**src/rtl/alu_ctrl_pkg.sv**
```systemverilog
// Shared opcode constants and sequencer state encoding for the ALU arbiter slice.
package alu_ctrl_pkg;

    localparam logic [1:0] OP_AND = 2'b00;
    localparam logic [1:0] OP_OR  = 2'b01;
    localparam logic [1:0] OP_XOR = 2'b10;
    localparam logic [1:0] OP_ADD = 2'b11;

    typedef enum logic [1:0] {
        IDLE = 2'b00,
        EXEC = 2'b01,
        RESP = 2'b10
    } state_t;

endpackage

```
**src/rtl/alu_arbiter_alu.sv**
```systemverilog
// Combinational 4-bit ALU: AND/OR/XOR/ADD (carry discarded).
// Zero latency, no flow control.
module ALU
    import alu_ctrl_pkg::*;
(
    input  logic [3:0] inA,
    input  logic [3:0] inB,
    input  logic [1:0] op,
    output logic [3:0] ans
);

    always_comb begin
        ans = 4'd0;
        case (op)
            OP_AND:  ans = inA & inB;
            OP_OR:   ans = inA | inB;
            OP_XOR:  ans = inA ^ inB;
            default: ans = inA + inB;
        endcase
    end

endmodule

```
**src/rtl/alu_arbiter.sv**
```systemverilog
// Round-robin two-requester front end for the shared ALU; response 1 cycle after accept.
// One operation in flight; requests stall (req_ready=0) until the response handshakes.
module alu_arbiter
    import alu_ctrl_pkg::*;
(
    input  logic       clk,
    input  logic       rst_n,
    input  logic [1:0] req_valid,
    output logic [1:0] req_ready,
    input  logic [3:0] req0_a,
    input  logic [3:0] req0_b,
    input  logic [1:0] req0_op,
    input  logic [3:0] req1_a,
    input  logic [3:0] req1_b,
    input  logic [1:0] req1_op,
    output logic       rsp_valid,
    input  logic       rsp_ready,
    output logic [3:0] rsp_data,
    output logic       rsp_id,
    output logic       busy
);

    state_t     state_q;
    logic       last_id_q;
    logic [3:0] a_q;
    logic [3:0] b_q;
    logic [1:0] op_q;
    logic       id_q;
    logic       rsp_valid_q;
    logic [3:0] rsp_data_q;
    logic       rsp_id_q;

    logic       grant_id;
    logic       accept;
    logic [3:0] alu_ans;

    // On a tie the requester not served last wins; otherwise the lone requester.
    always_comb begin
        grant_id = req_valid[1];
        if (req_valid == 2'b11) begin
            grant_id = ~last_id_q;
        end
    end

    assign req_ready = (state_q == IDLE) ? ((grant_id ? 2'b10 : 2'b01) & req_valid) : 2'b00;
    assign accept    = |req_ready;

    ALU u_alu (
        .inA (a_q),
        .inB (b_q),
        .op  (op_q),
        .ans (alu_ans)
    );

    always_ff @(posedge clk or negedge rst_n) begin
        if (!rst_n) begin
            state_q     <= IDLE;
            last_id_q   <= 1'b1;
            a_q         <= 4'd0;
            b_q         <= 4'd0;
            op_q        <= 2'd0;
            id_q        <= 1'b0;
            rsp_valid_q <= 1'b0;
            rsp_data_q  <= 4'd0;
            rsp_id_q    <= 1'b0;
        end else begin
            case (state_q)
                IDLE: begin
                    if (accept) begin
                        a_q       <= grant_id ? req1_a  : req0_a;
                        b_q       <= grant_id ? req1_b  : req0_b;
                        op_q      <= grant_id ? req1_op : req0_op;
                        id_q      <= grant_id;
                        last_id_q <= grant_id;
                        state_q   <= EXEC;
                    end
                end
                EXEC: begin
                    rsp_data_q  <= alu_ans;
                    rsp_id_q    <= id_q;
                    rsp_valid_q <= 1'b1;
                    state_q     <= RESP;
                end
                RESP: begin
                    if (rsp_ready) begin
                        rsp_valid_q <= 1'b0;
                        state_q     <= IDLE;
                    end
                end
                default: state_q <= IDLE;
            endcase
        end
    end

    assign rsp_valid = rsp_valid_q;
    assign rsp_data  = rsp_data_q;
    assign rsp_id    = rsp_id_q;
    assign busy      = (state_q != IDLE);

endmodule

```
**config.mk**
```make
export PLATFORM = ihp-sg13g2
export DESIGN_NAME = alu_arbiter
export DESIGN_NICKNAME = d
export VERILOG_FILES = /design/src/rtl/alu_ctrl_pkg.sv /design/src/rtl/alu_arbiter_alu.sv /design/src/rtl/alu_arbiter.sv
export SDC_FILE = /design/constraint.sdc
export NUM_CORES = 1
export LEC_CHECK = 0
export ABC_AREA = 1
export BUFFER_PORTS_ARGS = -buffer_cell sg13g2_buf_2
export CORE_ASPECT_RATIO = 1.5
export CORE_MARGIN = 17
export CORE_UTILIZATION = 30
export CTS_CLUSTER_DIAMETER = 120
export DETAILED_ROUTE_END_ITERATION = 8
export GPL_TIMING_DRIVEN = 0
export PLACE_DENSITY = 0.62
export SYNTH_ARGS = -nofsm -noshare
export SYNTH_HDL_FRONTEND = slang
export SYNTH_SLANG_ARGS = --single-unit
export TNS_END_PERCENT = 20
```
**constraint.sdc**
```tcl
create_clock -name clk -period 1.1 [get_ports clk]
set_clock_uncertainty 0.2 [all_clocks]
set_input_delay 0.22 -clock clk [delete_from_list [all_inputs] [get_ports clk]]
set_output_delay 0.22 -clock clk [all_outputs]
set_load 0.05 [all_outputs]
```
### After elaboration in Yosys (flattened, before gate mapping)

Index checks and enable logic that the tools add are counted.

| word-level totals | value |
|---|---|
| register bits | 20 |
| bits of input ports | 25 |
| output and inout port bits | 9 |
| logic and storage cells | 42 |

| operators by class | value |
|---|---|
| add/sub/neg operators | 1 |
| equal/unequal tests | 7 |
| mux-type cells | 12 |
| bitwise gates (word level) | 5 |
| reductions and logical operators | 8 |

Operators by type and width:

| operator | number |
|---|---|
| $pmux 4 s3 | 1 |
| $mux 2 | 5 |
| $mux 4 | 2 |
| $eq 2x2->1 const B | 3 |
| $pmux 2 s3 | 1 |
| $reduce_and 2->1 | 3 |
| $add 4x4->4 | 1 |
| $and 4x4->4 | 1 |
| $eq 2x1->1 const B | 2 |
| $logic_not 2->1 | 2 |
| $ne 2x2->1 const B | 2 |
| $or 4x4->4 | 1 |
| $reduce_bool 2->1 | 2 |
| $xor 4x4->4 | 1 |
| $and 2x2->2 | 1 |
| $mux 1 | 2 |
| $pmux 1 s2 | 1 |
| $reduce_or 2->1 | 1 |
| $not 1->1 | 1 |

### Longest topological paths before layout

Gate-level depths: netlist of the first run.

| depth | value |
|---|---|
| depth after elaboration | 8 |
| mapped depth | 9 |
| gate-level depth less buffers | 9 |

### Hierarchy

From an unflattened synthesis of the first run, not the netlist that was laid out.

| second synthesis, totals | value |
|---|---|
| cells, all modules | 151 |
| area total of the unflattened synthesis | 2,206.3 µm² |

Modules (own cells, without submodules):

| module | instances | cells each | area an instance (µm²) | seq. area each (µm²) |
|---|---|---|---|---|
| alu_arbiter | 1 | 111 | 1,838.0 | 979.8 |
| ALU | 1 | 40 | 368.3 | 0.0 |

### Least setup slack after synthesis of the first run

Ideal clock, no wire load.

| timing | value |
|---|---|
| kind | flip-flop to flip-flop |
| start | register state_q[1] |
| end | register a_q[0] |
| setup time | 0.124 ns |
| arrival | 1.166 ns |
| required time | 0.776 ns |
| setup slack | -0.390 ns |
| cell stages (with the launch flop) | 7 |
| buffers on the path | 1 |
| clock period less this slack | 1.490 ns |
| cells stage by stage | dfrbpq_1 nand2b_1 nor2_2 inv_4 nand2_2 buf_4 a21oi_1 |

| on the way | value |
|---|---|
| word-level cells in the longest chain between the ends | 4 |

RTL lines:

| item | line | text |
|---|---|---|
| start: declaration | alu_arbiter.sv:23 | `state_t state_q;` |
| start signal: assignment | alu_arbiter.sv:57 | `state_q <= IDLE;` |
| start signal: assignment | alu_arbiter.sv:75 | `state_q <= EXEC;` |
| start signal: assignment | alu_arbiter.sv:82 | `state_q <= RESP;` |
| $logic_not 2->1 | alu_arbiter.sv:45 | `assign req_ready = (state_q == IDLE) ? ((grant_id ? 2'b10 : 2'b01) & req_valid) : 2'b00;` |
| $mux 2 | alu_arbiter.sv:45 |  |
| via req_ready[1] | alu_arbiter.sv:9 | `output logic [1:0] req_ready,` |
| $reduce_or 2->1 | alu_arbiter.sv:46 | `assign accept = \|req_ready;` |
| $reduce_and 2->1 (no source line) | n/a |  |
| end signal: assignment | alu_arbiter.sv:70 | `a_q <= grant_id ? req1_a : req0_a;` |
| end: declaration | alu_arbiter.sv:25 | `logic [3:0] a_q;` |

The timed path passes the listed nets, and every way through them passes these cells.
A chain may end at the register's enable or synchronous reset.

### Worst setup path after layout of the first run

| timing | value |
|---|---|
| start | register last_id_q |
| end | output port req_ready[0] |

| on the way | value |
|---|---|
| word-level cells in the longest chain between the ends | 5 |

RTL lines:

| item | line | text |
|---|---|---|
| start: declaration | alu_arbiter.sv:24 | `logic last_id_q;` |
| start signal: assignment | alu_arbiter.sv:74 | `last_id_q <= grant_id;` |
| $not 1->1 | alu_arbiter.sv:41 | `grant_id = ~last_id_q;` |
| $mux 1 | alu_arbiter.sv:40 | `if (req_valid == 2'b11) begin` |
| $mux 2 | alu_arbiter.sv:45 |  |
| $and 2x2->2 | alu_arbiter.sv:45 |  |
| $mux 2 | alu_arbiter.sv:45 |  |
| end: declaration | alu_arbiter.sv:9 |  |

No other way between the ends.

==> qor.yml, run 1 <==
status: "complete, but fails checks"
violations: "setup timing"
hold_path_class: "in -> reg"
antennaDiodeCount: 0
die_y_um: 131
final_area_sq_um: 2650
gp_congestion: 0.577
cts_root_buf: "buf_4"
yosysUniqueCellTypes: 22
grt_use_total_pct: 4.72
cts_made_buffers: 5
nets: 216
pwr_density_cell_nw_per_um2: 1340
ys_ff_latch: 20
cap_violations: 0
final_antenna_net_count: 0
arrival_ps: 850
cts_tree: "built"
via_per_inst: 5.36
clockBufferDepth: 2
grt_first_pass_wirelength_um: 6470
syn_area_per_cell_sq_um: 14.7
synth_flop_cell: "dfrbpq_1"
drc: 0
ys_warn_count: 1
setup_tns_ps: -1310
critPathLaunchType: "register"
syn_inst: 128
die_area_sq_um: 12900
metal3_length_um: 1740
yosys.area.top_type: "dfrbpq_1"
setup_viol: 15
die_w_um: 98.7
pre_cts_ws_ps: -361
cts_sinks: 20
dr_wl_metal4_um: 107
cp_max_fo: 3
place_inst: 167
metal3_usage_pct: 7.48
critPathKind: "reg -> out"
start_util_pct: 31.0
synth_nets: 153
netlist.area_leader.share_pct: 52.1
netlist_area_sq_um: 1880
max-vdd-ir-drop_v: 0.0123
fin_util_pct: 43.6
n_tap_cell: 0
wl_um: 4250
p_total_mw: 3.56
p_leak_nw: 227
holdWs_ps: 32.9
wirelength_metal2_um: 2410
ys_seq_area_share_pct: 52.1
fin_crit_ps: 1270
drtIter0Drc: 53
antenna_found_initial: 0
io-pin-count: 34
gr-total-overflow: 0
place_area_sq_um: 2240
grt_pass1_vias: 1045
io_buffers: 33
rsz0062_at_grt: "yes"
drt_first_pass_iters: 4
relSlewSlack_pct: 90.8
dpl.hpwl_um: 3040
drv_fanout: 0
fin_crit_sh_pct: 115
grt_max_degree: 9
yosys-top-cells-area: "dfrbpq_1 (52%), o21ai_1 (6.8%), inv_1 (5.8%)"
drt-wirelength-per-cell_um: 22.2
core_sq_um: 6080
fin_cells: 192
htreeDepth: 2
busiest_layer: "Metal2"
fmax_mhz: 789
drv_slew: 0
crit_path_end_kind: "output pin"
gr-usage-metal4_pct: 0
clkTransAtPathRegs_ps: 40
fp-row-count: 25
area_growth_pct: 41.0
drive_above_1_share_pct: 33.3
synthTopCellsByCount: "dfrbpq_1 (20), inv_1 (20), nor2_1 (15)"
required_ps: 680
insertion_delay_ps: 190
tightest_slew_ps: 231
setup_slack_ps: -167
use_metal2_pct: 11.8
dr_total_vias: 1030
final-hold-violation-count: 0
final timing paths:
path                                       start                      end  slack, ps  cells past startpoint
setup reg to reg           last_id_q$_DFFE_PN1P_       b_q[0]$_DFFE_PN0P_       -120                      6
min in group asynchronous                  rst_n       a_q[3]$_DFFE_PN0P_        250                      2
hold reg to reg            rsp_valid$_DFFE_PN0P_    rsp_valid$_DFFE_PN0P_         90                      2
setup / recovery           last_id_q$_DFFE_PN1P_             req_ready[0]       -170                      4
hold / removal                        req0_op[0]      op_q[0]$_DFFE_PN0P_         30                      3
max in group asynchronous                  rst_n  rsp_data[1]$_DFFE_PN0P_        150                      3
report_power, final:
part           switching (mW)  total, mW  internal, mW
Sequential              0.133       1.60          1.47
Clock                   0.167      0.365         0.198
Combinational           0.893       1.59         0.699
registers in the layout, summed over array words and instances (netlist names):
| name | cells |
|---|---|
| a_q | 4 |
| b_q | 4 |
| rsp_data | 4 |
| op_q | 2 |
| state_q | 2 |
| id_q | 1 |
| last_id_q | 1 |
| rsp_id | 1 |
| rsp_valid | 1 |
worst max-delay path: stages, from the launching register on:
cell and delay, ps:
dfrbpq_1 180, o21ai_1 170, and2_1 150, buf_8 80, buf_16 70
placed cells by master, fill, tap and decap left out, types with 3 or more instances in the layout:
cell type	netlist	layout
dfrbpq_1	20	16
nand2b_1	6	5
nand2_1	13	11
buf_2	1	31
nand3_1	4	4
buf_4	1	8
inv_1	20	19
a21oi_1	9	5
dfrbpq_2	0	4
nor3_1	3	3
inv_2	2	3
buf_8	0	4
nand2_2	1	3
a21oi_2	0	4
nor2_1	15	13
buf_1	1	21
nor2_2	1	3
xor2_1	3	3
a22oi_1	9	9
o21ai_1	14	14
routing by layer:
| layer | vias to the layer above | share of wire, % |
|---|---|---|
| Metal1 | 561 | - |
| Metal2 | 449 | 57 |
| Metal3 | 20 | 41 |
| Metal4 | 0 | 2.5 |
| Metal5 | - | 0 |
cell families (layout without fill, tap and decap cells):
logic type	Yosys count	count (layout)	synth area share [%]
buffers and inverters	26	90	8.78
AO/OA/AOI/OAI	33	33	17.0
AND/OR/NAND/NOR	46	46	19.9
XOR/XNOR	3	3	2.31
flip-flops	20	20	52.1
timing repair:
action,in CTS,in global routing
endpoints found under the setup margin,15,20
resized for setup,15,17
setup buffers,10,6
hold endpoints to repair,0,2
hold buffers,0,1
pin swaps,4,2
area by class of cell:
class / instances / area [sq um]
buffer: 3 / 56.2
clock buffer: 8 / 94.3
fill: 397 / 3430
inverter: 23 / 136
multi-input combinational: 82 / 778
sequential: 20 / 987
timing repair buffer: 56 / 601
(Power assumes the default switching activity.)
==> run 2: changes to the inputs <==
==> constraint.sdc (replaced) <==
create_clock -name clk -period 1.1 [get_ports clk]
set_clock_uncertainty 0.2 [all_clocks]
set_input_delay 0.275 -clock clk [delete_from_list [all_inputs] [get_ports clk]]
set_output_delay 0.275 -clock clk [all_outputs]
set_load 0.05 [all_outputs]
==> run 2 against run 1 <==
The run still ends with setup timing unresolved. Utilization is 0.27 points lower. Flip-flop and latch count unchanged. Via count decreased by 0.68%. Critical path type unchanged.
==> qor.yml, run 2 (synthesized netlist as in run 1, its figures left out) <==
antennaDiodeCount: 0  # unchanged
violations: "setup timing"  # unchanged
layout_common_cells: "buf_2 (31), buf_1 (21), inv_1 (19), dfrbpq_1 (16), o21ai_1 (14)"  # unchanged
fin_util_pct: 43.4  # was 43.6%
use_metal2_pct: 11.8  # unchanged
grt_max_degree: 9  # unchanged
r2r_start: "last_id_q$_DFFE_PN1P_"  # unchanged
core_sq_um: 6080  # unchanged
setup_slack_ps: -223  # was -167 ps
fin_crit_ps: 1320  # was 1270 ps
cts_root_buf: "buf_4"  # unchanged
final_area_sq_um: 2640  # was 2650 sq um
dr_total_vias: 1023  # was 1030
drv_fanout: 0  # unchanged
drv_slew: 0  # unchanged
htreeDepth: 2  # unchanged
dr_wl_metal4_um: 77  # was 107 um
drt_first_pass_iters: 4  # unchanged
crit_path_end_kind: "output pin"  # unchanged
insertion_delay_ps: 190  # about the same
die_w_um: 98.7  # unchanged
timing.rr.end: "b_q[0]$_DFFE_PN0P_"  # unchanged
critPathLaunchType: "register"  # unchanged
metal3_usage_pct: 7.48  # unchanged
io_buffers: 33  # unchanged
grt_use_total_pct: 4.72  # unchanged
dpl.hpwl_um: 3040  # unchanged
critPathKind: "reg -> out"  # unchanged
n_tap_cell: 0  # unchanged
arrival_ps: 850  # about the same
place_area_sq_um: 2240  # unchanged
clockBufferDepth: 2  # unchanged
cts_sinks: 20  # unchanged
drt-wirelength-per-cell_um: 22.3  # was 22.2 um
relSlewSlack_pct: 90.6  # was 90.8%
clkTransAtPathRegs_ps: 40  # about the same
cap_violations: 0  # unchanged
cts_tree: "built"  # unchanged
fin_cells: 191  # was 192
area_growth_pct: 40.1  # was 41.0%
die_area_sq_um: 12900  # unchanged
fin_crit_sh_pct: 120  # was 115%
cts_made_buffers: 5  # unchanged
required_ps: 620  # was 680 ps
final_antenna_net_count: 0  # unchanged
drc: 0  # unchanged
grt_first_pass_wirelength_um: 6470  # unchanged
gr-usage-metal4_pct: 0  # unchanged
grt_pass1_vias: 1043  # was 1045
die_y_um: 131  # unchanged
wl_um: 4250  # about the same
rsz0062_at_grt: "yes"  # unchanged
hold_path_class: "in -> async"  # was in -> reg
setup_tns_ps: -1480  # was -1310 ps
via_per_inst: 5.36  # about the same
pwr_density_cell_nw_per_um2: 1350  # was 1340 nW/um^2
wirelength_metal2_um: 2420  # was 2410 um
gp_congestion: 0.577  # unchanged
antenna_found_initial: 0  # unchanged
max-vdd-ir-drop_v: 0.0123  # about the same
nets: 215  # was 216
drtIter0Drc: 69  # was 53
start_util_pct: 31.0  # unchanged
busiest_layer: "Metal2"  # unchanged
io-pin-count: 34  # unchanged
status: "complete, but fails checks"  # unchanged
final-hold-violation-count: 0  # unchanged
setup_viol: 15  # unchanged
tightest_slew_ps: 235  # was 231 ps
gr-total-overflow: 0  # unchanged
final_common_cell: "buf_2"  # unchanged
p_leak_nw: 228  # was 227 nW
startpoint: "last_id_q$_DFFE_PN1P_"  # unchanged
cp_max_fo: 3  # unchanged
reg2reg_slack_ps: -120  # about the same
place_inst: 167  # unchanged
fp-row-count: 25  # unchanged
r2r_cells: 6  # unchanged
holdBufCountCts: 0  # unchanged
drive_above_1_share_pct: 33.5  # was 33.3%
fmax_mhz: 756  # was 789 MHz
metal3_length_um: 1750  # was 1740 um
-- run 2: cell types whose count changed in the layout (fill, tap and decap cells not counted), sizes merged --
cell	before	now
dlygate4sd3	1	0
-- run 2: area by class of cell --
cell class	instances	area (sq um)
multi-input combinational	82	778
fill	398	3440
sequential	20	987
clock buffer	8	94.3
buffer	3	56.2
timing repair buffer	55	584
inverter	23	136
-- run 2: timing repair --
action	CTS	global route
endpoints found under the setup margin	15	20
pin swaps	4	2
setup buffers	10	6
gates resized for setup	16	17
-- run 2: layer usage --
layer,vias up,share of wire [%]
Metal4,0,1.8
Metal2,446,57
Metal5,-,0
Metal1,560,-
Metal3,17,41
-- run 2: worst max-delay path by stage --
| stage | end | slack, ps | cells after the start |
|---|---|---|---|
| floorplan | a_q[0]$_DFFE_PN0P_ | -380 | 6 |
| global placement | req_ready[0] | -270 | 6 |
| detailed placement | b_q[0]$_DFFE_PN0P_ | -420 | 9 |
| CTS | req_ready[0] | -260 | 6 |
| global route | req_ready[0] | -280 | 6 |
| finish | req_ready[0] | -220 | 4 |
-- run 2: worst max-delay path: stages, from the launching register on --
cell	delay [ps]
dfrbpq_1	180
o21ai_1	170
and2_1	150
buf_8	80
buf_16	70
-- run 2: stage by stage --
step	power [mW]	setup slack, ps	hold WS, ps
2_1_floorplan	2.48	-379	71.6
3_5_place_dp	2.82	-416	82.5
4_1_cts	3.38	-260	63.2
3_3_place_gp	2.76	-268	78.0
6_report	3.56	-223	69.9
5_1_grt	3.78	-282	54.8
-- run 2: where the power goes --
group / internal, mW / switching, mW
logic: 0.697 / 0.894
registers: 1.47 / 0.134
clock network: 0.198 / 0.166
